`src/rtl/mux8x1_serializer.sv`:
```
// mux8x1_serializer: captures one WIDTH-bit word over a valid/ready handshake,
// then walks a select index across it and emits one bit per accepted beat.
// Optional feature macro: PARITY_EN appends an even-parity beat after the data
// beats and moves ser_last onto that beat.
module mux8x1_serializer #(
  parameter int WIDTH     = 8,
  parameter int SEL_W     = 3,
  parameter bit MSB_FIRST = 1'b0
) (
  input  logic             clk,
  input  logic             rst,
  input  logic [WIDTH-1:0] in,
  input  logic             in_valid,
  output logic             in_ready,
  input  logic             ser_ready,
  output logic             ser_out,
  output logic             ser_valid,
  output logic             ser_last,
  output logic [SEL_W-1:0] sel,
  output logic             busy
);

  typedef enum logic [1:0] {IDLE, SHIFT, PAR} state_t;

  // First and final select index of a word, depending on bit order.
  localparam logic [SEL_W-1:0] SEL_START = MSB_FIRST ? SEL_W'(WIDTH-1) : '0;
  localparam logic [SEL_W-1:0] SEL_END   = MSB_FIRST ? '0 : SEL_W'(WIDTH-1);

  state_t           state;
  logic [WIDTH-1:0] word_q;
  logic             at_end;

  assign at_end = (sel == SEL_END);

`ifdef PARITY_EN
  logic parity_q;

  // Sequencer: capture in IDLE, step sel on each accepted beat, parity beat last.
  always_ff @(posedge clk or posedge rst) begin
    if (rst) begin
      state    <= IDLE;
      word_q   <= '0;
      sel      <= '0;
      parity_q <= 1'b0;
    end else begin
      case (state)
        IDLE: if (in_valid) begin
          word_q   <= in;
          sel      <= SEL_START;
          parity_q <= 1'b0;
          state    <= SHIFT;
        end
        SHIFT: if (ser_ready) begin
          parity_q <= parity_q ^ word_q[sel];
          if (at_end) state <= PAR;
          else        sel   <= MSB_FIRST ? sel - SEL_W'(1) : sel + SEL_W'(1);
        end
        PAR: if (ser_ready) state <= IDLE;
        default: state <= IDLE;
      endcase
    end
  end

  // Output decode from registered state; everything holds while ser_ready is low.
  always_comb begin
    ser_out  = 1'b0;
    ser_last = 1'b0;
    case (state)
      SHIFT: ser_out = word_q[sel];
      PAR: begin
        ser_out  = parity_q;
        ser_last = 1'b1;
      end
      default: ;
    endcase
  end
`else
  // Sequencer: capture in IDLE, step sel on each accepted beat, back to IDLE at the end.
  always_ff @(posedge clk or posedge rst) begin
    if (rst) begin
      state  <= IDLE;
      word_q <= '0;
      sel    <= '0;
    end else begin
      case (state)
        IDLE: if (in_valid) begin
          word_q <= in;
          sel    <= SEL_START;
          state  <= SHIFT;
        end
        SHIFT: if (ser_ready) begin
          if (at_end) state <= IDLE;
          else        sel   <= MSB_FIRST ? sel - SEL_W'(1) : sel + SEL_W'(1);
        end
        default: state <= IDLE;
      endcase
    end
  end

  // Output decode from registered state; the end-index beat carries ser_last.
  always_comb begin
    ser_out  = 1'b0;
    ser_last = 1'b0;
    if (state == SHIFT) begin
      ser_out  = word_q[sel];
      ser_last = at_end;
    end
  end
`endif

  assign in_ready  = (state == IDLE);
  assign ser_valid = (state != IDLE);
  assign busy      = (state != IDLE);

endmodule

```
`config.mk`:
```
export PLATFORM = asap7
export DESIGN_NAME = mux8x1_serializer
export DESIGN_NICKNAME = d
export VERILOG_FILES = /design/src/rtl/mux8x1_serializer.sv
export SDC_FILE = /design/constraint.sdc
export NUM_CORES = 1
export LEC_CHECK = 0
export ABC_CLOCK_PERIOD_IN_PS = 310
export BUFFER_PORTS_ARGS = -buffer_cell BUFx3_ASAP7_75t_R
export CAP_MARGIN = 20
export CELL_PAD_IN_SITES_DETAIL_PLACEMENT = 1
export CELL_PAD_IN_SITES_GLOBAL_PLACEMENT = 2
export CORE_ASPECT_RATIO = 1.4
export CORE_MARGIN = 3
export CORE_UTILIZATION = 36
export CORNER = BC
export DETAILED_ROUTE_END_ITERATION = 8
export GPL_ROUTABILITY_DRIVEN = 0
export PLACE_DENSITY_LB_ADDON = 0.05
export SKIP_CTS_REPAIR_TIMING = 1
export SLEW_MARGIN = 30
export SYNTH_ARGS = -nofsm -noshare
export SYNTH_HDL_FRONTEND = slang
export SYNTH_SLANG_ARGS = --single-unit
export TNS_END_PERCENT = 30
```
`constraint.sdc`:
```
# times in ps, capacitances in fF
create_clock -name clk -period 310 [get_ports clk]
set_clock_uncertainty 20 [all_clocks]
set_input_delay 0 -clock clk [delete_from_list [all_inputs] [get_ports clk]]
set_output_delay 0 -clock clk [all_outputs]
set_load 2 [all_outputs]
```
==> key figures, run 1 <==
Yosys
  • Most instantiated cells after synthesis: DFFASRHQNx1 (12), NAND2x1 (11), OA21x2 (8)
  • Yosys cell types: 25
  • Synth Flop Type: DFFASRHQNx1
  • Mapped Avg Cell Area: between 0.1 and 0.15 µm²
  • Synth top area share: 46.6%
  • Yosys reg bits: 12
  • Largest area contributor in the netlist: DFFASRHQNx1
  • Count leader, synth: DFFASRHQNx1
  • Asr flop ratio synth: 100%
  • Mapped cell area: 9.77 µm²
  • Ys Warns: 1
  • Cells after Synth: 67
  • Top cells by area, synth: DFFASRHQNx1 (47%), NAND2x1 (9.9%), OA21x2 (8.4%)
  • Sequential-to-total area share from yosys stat: about 47%

Routing
  • Post-DR wirelength/cell: 1.66 µm
  • Routed wire length: 302 µm
  • Drt drc: 0
  • DR vias/cell: 4.90
  • Routed via count: 891
  • Number of DRC markers in iteration 0: 21
  • Post-route ant nets: 0
  • DR pass1 iterations: 2

Clock tree
  • Clk pin slew, worst setup/hold paths: about 18 ps
  • Root buffer cell: BUFx2
  • CTS buffer count: 3
  • Clk Latency, worst-skew pair: 31 ps
  • CTS tree: done
  • Clock Path Buffers: 2
  • Clock sink count: 12
  • H-Tree Depth: 1

Floorplan
  • Die Height: 12.2 µm
  • Io pins: 20
  • Die area: 127 µm²
  • Row count: 21
  • Core area: ~25 µm²
  • Initial core utilization: ~39%
  • Die Span X: 10.4 µm

Cells and area
  • Share of layout cells above drive strength 1: between 60% and 70%
  • Area Overhead vs Synth: 66.1%
  • ANT cells: 0
  • Final nets: 153
  • Final Cell Area: 16.2 µm²
  • Cell Count, Final, Fillers Out: approximately 180

Timing
  • Fmax: 4490 MHz
  • Final hold slack: 0.318 ps
  • Max-slew violations: 0
  • Final setup viols: 0
  • Setup TNS: 0 ps
  • Final count of hold timing violations: 0
  • Post-route minimum period: 223 ps
  • Rel. slew slack: 74.0%
  • RSZ-0062 raised after global routing: false
  • Worst-Margin Slew: 83.2 ps
  • Final period utilization: 71.8%

Critical path
  • R2R depth: 4
  • Reg2reg setup slack: 122 ps
  • Reg2Reg Launch Point: sel[0]
  • Arrival @ worst endpoint: 203 ps
  • Startpoint types: flop
  • CP Class: flop to output pin
  • Critical Path RT: 290 ps
  • R2r endpoint: sel[0]
  • Worst-path maximum fanout: 12
  • CP Capture Type: output pin

Placed design
  • Port buffer count: 19
  • Post-DP HPWL: 175 µm
  • Cell Area, Placed: 12.7 µm²
  • Placed insts: 135

Global route
  • Total global-route track usage: 2.11%
  • Vias in the first global route: 672
  • Largest net degree at the start of global routing: 18
  • First-pass GRT wire length: around 330 µm
  • Grt ovf: 0

Run status
  • Run status: finished, final reports clean

Pwr
  • Power per Cell Area: roughly 27,000 mW/mm²
  • Max VDD drop: 11.2 mV
  • Leak: 0.00870 µW

Run
  • Total of max-cap violations: 0

Worst hold path
  • Hold Path Class: input port to asynchronous set/reset pin
state kept, by name, summed over array words and instances (netlist names):
register / cells
word_q: 8
sel: 3
state: 1
cell families (layout without fill, tap and decap cells):
| logic type | count (synthesis) | in the layout | synth area share (%) |
|---|---|---|---|
| xor+xnor | 1 | 1 | 1.64 |
| other cells | 1 | 12 | 0.448 |
| compound gates | 18 | 18 | 20.4 |
| simple gates | 23 | 23 | 22.4 |
| flops | 12 | 12 | 46.6 |
| buf+inv | 12 | 74 | 8.51 |
layout by cell type (no fill, tap or decap), types with 2 or more instances in the layout:
| cell type | instances |
|---|---|
| AND2x2 | 2 |
| AO21x1 | 2 |
| AOI21x1 | 2 |
| BUFx2 | 46 |
| BUFx3 | 19 |
| DFFASRHQNx1 | 12 |
| INVx1 | 5 |
| INVx2 | 3 |
| NAND2x1 | 11 |
| OA211x2 | 2 |
| OA21x2 | 8 |
| OR3x1 | 3 |
| TIEHIx1 | 12 |
worst max-delay path by stage:
stage	start	end	slack (ps)	depth (start not counted)
detailed placement	sel[0]	sel[0]	123	4
global placement	sel[0]	ser_out	126	5
floorplan	state[0]	sel[1]	134	3
CTS	sel[0]	ser_out	89	5
global route	sel[0]	ser_out	81	5
finish	sel[0]	ser_out	87	5
metal layers:
layer,track usage [%],wire [µm],up-vias
M1,-,-,353
M2,3.36,97,479
M3,3.64,155,45
M4,2.10,36,14
M5,1.51,13,0
M6,0,0,0
M7,0,0,-
final cells by class:
cell class              instances  area, µm²
well taps                      42       1.22
repair buffers                 62       4.80
fillers                       213       8.57
clock buffers                   4      0.394
inverters                       8      0.394
tie cells                      12      0.525
multi-input cells              42       4.34
flip-flops and latches         12       4.55
report_power, final:
group | internal [µW] | leakage (µW) | switching [µW] | total, µW
Combinational | 148 | 0.00693 | 99.3 | 247
Sequential | 104 | 0.00149 | 44.2 | 149
Clock | 27.4 | 0.000283 | 20.5 | 48.0
metrics by stage:
step	utilization (%)	power (µW)	setup slack (ps)
CTS	52.8	399	88.9
detailed placement	51.2	353	123
global placement	51.2	352	126
global route	65.4	461	80.6
floorplan	-	310	134
finish	65.4	444	87.4
worst max-delay path: stages, from the launching register on:
cell,delay (ps)
DFFASRHQNx1,75
NAND2x1,21
OA211x2,22
OR3x1,12
AND4x2,25
BUFx3,15
(Power assumes the default switching activity.)
==> inputs of run 2 (changes only) <==
- ABC_AREA: default -> 1
- ABC_CLOCK_PERIOD_IN_PS: 310 -> 200
- CORE_UTILIZATION: 36 -> 30
- clock period: 310 -> 200 ps (I/O delays scaled with it)
==> run 2 against run 1 <==
  * Routed wire length up 2.6%
  * Sequential power up 23%
  * The run now ends with negative hold slack unresolved
  * Clock-buffer cell count unchanged
==> key figures, run 2 <==
Floorplan
  • Initial core utilization: 31.3% (was 39.4%)
  • Die area: 143 µm² (was 127 µm²)
  • Row count: 25 (was 21)
  • Core area: 33.5 µm² (was 24.8 µm²)
  • Io pins: 20 (unchanged)
  • Die Span X: 11.0 µm (was 10.4 µm)
  • Die Height: 13.0 µm (was 12.2 µm)

Cells and area
  • Area Overhead vs Synth: 67.9% (was 66.1%)
  • FF/Latch Area: 4.55 µm² (unchanged)
  • Share of layout cells above drive strength 1: 50.6% (was 62.9%)
  • Biggest regs: word_q: 8 flops, sel: 3 flops, state: 1 flops (unchanged)
  • Max reg flops: 8 (unchanged)
  • Commonest non-fill, non-tap cells in the layout: BUFx2 (44), BUFx3 (25), AO21x1 (13) (was BUFx2 (46), BUFx3 (19), DFFASRHQNx1 (12), TIEHIx1 (12), NAND2x1 (11))
  • Commonest non-fill, non-tap cell in the layout: BUFx2 (unchanged)
  • Final nets: 169 (was 153)
  • Final Cell Area: 17.6 µm² (was 16.2 µm²)
  • Cell Count, Final, Fillers Out: 206 (was 182)
  • Multi-input logic area: 4.86 µm² (was 4.34 µm²)
  • Fill cells: 273 (was 213)
  • ANT cells: 0 (unchanged)
  • Largest reg by FF count: word_q (unchanged)

Timing
  • Worst-Margin Slew: 41.5 ps (was 83.2 ps)
  • Rel. slew slack: 87.0% (was 74.0%)
  • Setup TNS: 0 ps (unchanged)
  • Final setup viols: 0 (unchanged)
  • Final period utilization: 97.2%
  • Fmax: between 5000 and 6000 MHz
  • RSZ-0062 raised after global routing: true (was false)
  • Final hold slack: -0.797 ps (was 0.318 ps)
  • Final count of hold timing violations: 2 (was 0)
  • Max-slew violations: 0 (unchanged)
  • Post-route minimum period: 194 ps

Clock tree
  • Root buffer cell: BUFx2 (unchanged)
  • Clk Latency, worst-skew pair: 31 ps (about the same)
  • Clock sink count: 12 (unchanged)
  • CTS buffer count: 3 (unchanged)
  • H-Tree Depth: 1 (unchanged)
  • Clock Path Buffers: 2 (unchanged)
  • Clk pin slew, worst setup/hold paths: 18 ps (about the same)
  • CTS tree: done (unchanged)

Routing
  • Routed wire length: 310 µm (was 302 µm)
  • M2 Wirelength: 102 µm (was 97 µm)
  • Post-route ant nets: 0 (unchanged)
  • Routed length on M4: 27 µm (was 36 µm)
  • DR vias/cell: 4.52 (was 4.90)
  • Routed via count: 931 (was 891)
  • Drt drc: 0 (unchanged)
  • Wire length on M3: 154 µm (was 155 µm)
  • DR pass1 iterations: 2 (unchanged)
  • Number of DRC markers in iteration 0: 10 (was 21)
  • Post-DR wirelength/cell: 1.50 µm (was 1.66 µm)
  • Top layer in use: M5 (unchanged)

Yosys
  • Most instantiated cells after synthesis: AO21x1 (13), DFFASRHQNx1 (12), NOR2x1 (11) (was DFFASRHQNx1 (12), NAND2x1 (11), OA21x2 (8))
  • Mapped cell area: 10.5 µm² (was 9.77 µm²)
  • Synth top area share: 43.4% (was 46.6%)
  • Top cells by area, synth: DFFASRHQNx1 (43%), AO21x1 (11%), NOR2x1 (9.2%) (was DFFASRHQNx1 (47%), NAND2x1 (9.9%), OA21x2 (8.4%))
  • Sequential-to-total area share from yosys stat: 43.4% (was 46.6%)
  • Ys Warns: 1 (unchanged)
  • Count leader, synth: AO21x1 (was DFFASRHQNx1)
  • Yosys reg bits: 12 (unchanged)
  • Asr flop ratio synth: 100% (unchanged)
  • Yosys cell types: 17 (was 25)
  • Synth Flop Type: DFFASRHQNx1 (unchanged)
  • Largest area contributor in the netlist: DFFASRHQNx1 (unchanged)
  • Cells after Synth: 79 (was 67)
  • Mapped Avg Cell Area: 0.133 µm² (was 0.146 µm²)

Critical path
  • WP depth: 6 (was 5)
  • Crit-path max cell delay: 56 ps (was 75 ps)
  • R2r endpoint: sel[1] (was sel[0])
  • R2R depth: 5 (was 4)
  • Critical Path RT: 180 ps (was 290 ps)
  • Worst-path maximum fanout: 6 (was 12)
  • CP max-delay cell: DFFASRHQNx1 (unchanged)
  • Reg2reg setup slack: 28 ps (was 122 ps)
  • CP Class: flop to output pin (unchanged)
  • Startpoint types: flop (unchanged)
  • Arrival @ worst endpoint: 174 ps (was 203 ps)
  • CP bufs+invs: 2 (was 1)
  • Reg2Reg Launch Point: state[0] (was sel[0])
  • CP Capture Type: output pin (unchanged)
  • Worst path cell trace: BUFx3 > AO21x1 > OAI21x1 > NOR2x1 > NOR2x1 > BUFx3 (was NAND2x1 > OA211x2 > OR3x1 > AND4x2 > BUFx3)
  • Family with the most delay on the worst path: flip-flops (unchanged)

Placed design
  • Port buffer count: 19 (unchanged)
  • Placed insts: 158 (was 135)
  • Post-DP HPWL: 216 µm (was 175 µm)
  • Cell Area, Placed: 14.0 µm² (was 12.7 µm²)

Pwr
  • Leak: 0.00883 µW (was 0.00870 µW)
  • Power per Cell Area: 36,900 mW/mm² (was 27,300 mW/mm²)
  • Design Power: 650 µW (was 444 µW)
  • Max VDD drop: 10.6 mV (was 11.2 mV)

Global route
  • First-pass GRT wire length: 393 µm (was 327 µm)
  • Largest net degree at the start of global routing: 13 (was 18)
  • Total global-route track usage: 2.25% (was 2.11%)
  • Grt ovf: 0 (unchanged)
  • Vias in the first global route: 790 (was 672)

Worst hold path
  • Worst hold start: ser_ready
  • WHS Path Cells: 6
  • Worst Hold End: sel[0]
  • Hold Path Class: input port to flop (was input port to asynchronous set/reset pin)

Run
  • Total of max-cap violations: 0 (unchanged)

Run status
  • Run status: finished, violations left (was finished, final reports clean)
  • Failing checks: negative hold slack
run 2: worst max path at each step:
stage	startpoint	endpoint
after floorplan	state[0]	state[0]
after global routing	sel[0]	ser_out
after detailed placement	state[0]	sel[0]
final	sel[0]	ser_out
after CTS	sel[0]	ser_out
after global placement	sel[0]	ser_out
run 2: worst min-delay path, stage by stage:
cell and delay, ps:
BUFx2 11, BUFx3 11, INVx1 6, OAI21x1 14, NAND3x1 15, NAND2x1 7
run 2: final cells by class:
type	instances	share of cell area, %
repair buffers	66	29.4
multi-input cells	49	27.6
flip-flops and latches	12	25.8
well taps	50	8.28
inverters	13	3.65
tie cells	12	2.98
clock buffers	4	2.24
run 2: metrics by stage:
| step | util (%) | setup WS (ps) |
|---|---|---|
| floorplan | - | 28.9 |
| global placement | 41.6 | 31.2 |
| detailed placement | 41.6 | 30.8 |
| CTS | 42.8 | -4.54 |
| global route | 52.5 | -1.80 |
| finish | 52.5 | 5.56 |
run 2: report_power, final:
part | total [µW] | internal [µW] | leakage [µW] | switching [µW]
clock | 75.2 | 42.6 | 0.000283 | 32.6
sequential | 183 | 150 | 0.00139 | 33.0
combinational | 392 | 200 | 0.00716 | 192
total | 650 | 393 | 0.00883 | 257
run 2: cells by family (layout without fill, tap and decap cells):
kind of cell	Yosys count	in the layout	synth area share, %
other cells	1	12	0.417
flops	12	12	43.4
compound gates	21	21	20.3
buf+inv	17	83	9.87
simple gates	28	28	26.0
run 2: layer usage:
metal / global-route usage [%] / vias to the layer above
M1: - / 389
M2: 4.14 / 489
M3: 4.05 / 32
M4: 1.50 / 21
M5: 1.45 / 0
M6: 0 / 0
M7: 0 / -
==> inputs of run 3 (changes only) <==
--- a/constraint.sdc
+++ b/constraint.sdc
@@ -5,2 +5,2 @@
 set_output_delay 0 -clock clk [all_outputs]
-set_load 2 [all_outputs]
+set_load 5 [all_outputs]
==> run 3 against run 2 <==
  * The flow now finishes without violations
  * First-iteration DRC count fell by 70%
  * Clock power fell by 34%
  * Clock-buffer cell count fell by 1
  * Worst setup slack improved by 1.4 ps
  * Utilization barely moved
  * Register-to-register slack got worse by 4 ps
  * Final cell count fell by 0.49%
==> key figures, run 3 (synthesized netlist as in run 2, its figures left out) <==
Pwr
  • Leak: 0.00880 µW (was 0.00883 µW)
  • Max VDD drop: 8.51 mV (was 10.6 mV)
  • Power per Cell Area: 37,400 mW/mm² (was 36,900 mW/mm²)
  • Switch share: 43.7% (was 39.6%)
  • Cell-internal power: 371 µW (was 393 µW)
  • Part of the power in registers: 27.1% (was 28.2%)
  • Sw power: 287 µW (was 257 µW)
  • Comb pwr share: 65.3% (was 60.2%)
  • Clock power frac: 7.5% (was 11.6%)

Clock tree
  • CTS buffer count: 3 (unchanged)
  • Clock Path Buffers: 2 (unchanged)
  • Clk Latency, worst-skew pair: 30 ps (was 31 ps)
  • CTS tree: done (unchanged)
  • Clock sink count: 12 (unchanged)
  • Clk pin slew, worst setup/hold paths: 16 ps (was 18 ps)
  • H-Tree Depth: 1 (unchanged)
  • Root buffer cell: BUFx2 (unchanged)

Placed design
  • Port buffer count: 19 (unchanged)
  • DP Worst Slack: 26.0 ps (was 30.8 ps)
  • Post-DP HPWL: 210 µm (was 216 µm)
  • Placed insts: 158 (unchanged)
  • Cell Area, Placed: 14.0 µm² (unchanged)

Cells and area
  • Final nets: 169 (unchanged)
  • Final Cell Area: 17.6 µm² (about the same)
  • Multi-input logic area: 4.99 µm² (was 4.86 µm²)
  • Biggest regs: word_q: 8 flops, sel: 3 flops, state: 1 flops (unchanged)
  • Commonest non-fill, non-tap cell in the layout: BUFx2 (unchanged)
  • Max reg flops: 8 (unchanged)
  • Cell Count, Final, Fillers Out: 205 (was 206)
  • ANT cells: 0 (unchanged)
  • Commonest non-fill, non-tap cells in the layout: BUFx2 (46), BUFx3 (22), AO21x1 (13) (was BUFx2 (44), BUFx3 (25), AO21x1 (13))
  • Core Util, Final: 52.4% (was 52.5%)
  • Largest reg by FF count: word_q (unchanged)
  • FF/Latch Area: 4.55 µm² (unchanged)
  • Fill cells: 272 (was 273)
  • Area Overhead vs Synth: 67.7% (was 67.9%)
  • Share of layout cells above drive strength 1: 51.0% (was 50.6%)

Critical path
  • CP Class: flop to output pin (unchanged)
  • CP Capture Type: output pin (unchanged)
  • CP startpoint: sel[0] (unchanged)
  • Critical Path RT: 180 ps (about the same)
  • Reg2Reg Launch Point: state[0] (unchanged)
  • Arrival @ worst endpoint: 173 ps (was 174 ps)
  • Worst-path maximum fanout: 7 (was 6)
  • Startpoint types: flop (unchanged)

Timing
  • Final setup viols: 0 (unchanged)
  • Final period utilization: 96.5% (was 97.2%)
  • Worst-Margin Slew: 42.2 ps (was 41.5 ps)
  • Post-route minimum period: 193 ps (was 194 ps)
  • Final hold slack: 0.985 ps (was -0.797 ps)
  • RSZ-0062 raised after global routing: false (was true)
  • Worst setup margin: 6.92 ps (was 5.56 ps)
  • Rel. slew slack: 86.8% (was 87.0%)
  • Fmax: 5180 MHz (was 5140 MHz)
  • Max-slew violations: 0 (unchanged)
  • Final count of hold timing violations: 0 (was 2)

Floorplan
  • Die Span X: 11.0 µm (unchanged)
  • Core area: 33.5 µm² (unchanged)
  • Die area: 143 µm² (unchanged)
  • Initial core utilization: 31.3% (unchanged)
  • Row count: 25 (unchanged)
  • Io pins: 20 (unchanged)
  • Die Height: 13.0 µm (unchanged)

Routing
  • Drt drc: 0 (unchanged)
  • Routed via count: 922 (was 931)
  • Wire length on M3: 139 µm (was 154 µm)
  • DR pass1 iterations: 3 (was 2)
  • DR vias/cell: 4.50 (was 4.52)
  • Routed length on M4: 27 µm (unchanged)
  • M2 Wirelength: 101 µm (was 102 µm)
  • Post-DR wirelength/cell: 1.44 µm (was 1.50 µm)
  • Post-route ant nets: 0 (unchanged)
  • Top layer in use: M5 (unchanged)
  • Number of DRC markers in iteration 0: 3 (was 10)
  • Routed wire length: 296 µm (was 310 µm)

Worst hold path
  • Hold Path Class: input port to flop (unchanged)
  • Worst hold start: ser_ready (unchanged)

Run
  • Total of max-cap violations: 0 (unchanged)

Global route
  • Largest net degree at the start of global routing: 13 (unchanged)
  • Total global-route track usage: 2.25% (about the same)
  • Vias in the first global route: 796 (was 790)
  • First-pass GRT wire length: 393 µm (unchanged)
  • Grt ovf: 0 (unchanged)

Run status
  • Run status: finished, final reports clean (was finished, violations left)
-- run 3: cell types whose count changed in the layout (fill, tap and decap cells not counted), sizes merged --
cell and delta:
BUF -1
-- run 3: power groups by stage --
stage	Combinational [µW]	Sequential, µW	Clock (µW)
finish	430	179	49.6
global placement	351	190	0
detailed placement	352	190	0
global route	454	182	52.8
CTS	353	188	50.1
floorplan	291	178	0
-- run 3: layout make-up --
class	instances	area share (%)
inverter	13	3.65
multi-input combinational	49	28.4
sequential	12	25.9
tap	50	8.29
tie	12	2.99
timing repair buffer	66	29.6
clock buffer	3	1.24
-- run 3: routing by layer --
layer  track usage (%)  vias to the layer above
M1                   -                      387
M2                4.05                      478
M3                3.97                       36
M4                1.52                       21
M5                1.64                        0
M6                   0                        0
M7                   0                        -
-- run 3: worst max-delay path, cell delays in order (launching register included) --
cell and delay [ps]:
DFFASRHQNx1 43, BUFx6f 18, BUFx3 17, AO21x1 17, OAI21x1 10, NOR2x1 9
NOR2x1 9, BUFx3 17
-- run 3: worst paths after layout --
| path | to | cells past startpoint | slack [ps] |
|---|---|---|---|
| hold reg to reg | sel[0] | 3 | 41 |
| setup / recovery | ser_out | 7 | 7 |
| min in group asynchronous | word_q[3] | 6 | 3 |
| setup reg to reg | sel[2] | 5 | 24 |
| hold / removal | sel[0] | 6 | 1 |
| max in group asynchronous | sel[1] | 6 | 144 |
-- run 3: through the flow --
step / TNS, ps / total power (µW)
finish: 0 / 658
global route: 0 / 688
CTS: -7.52 / 591
detailed placement: 0 / 542
global placement: 0 / 542
floorplan: 0 / 469
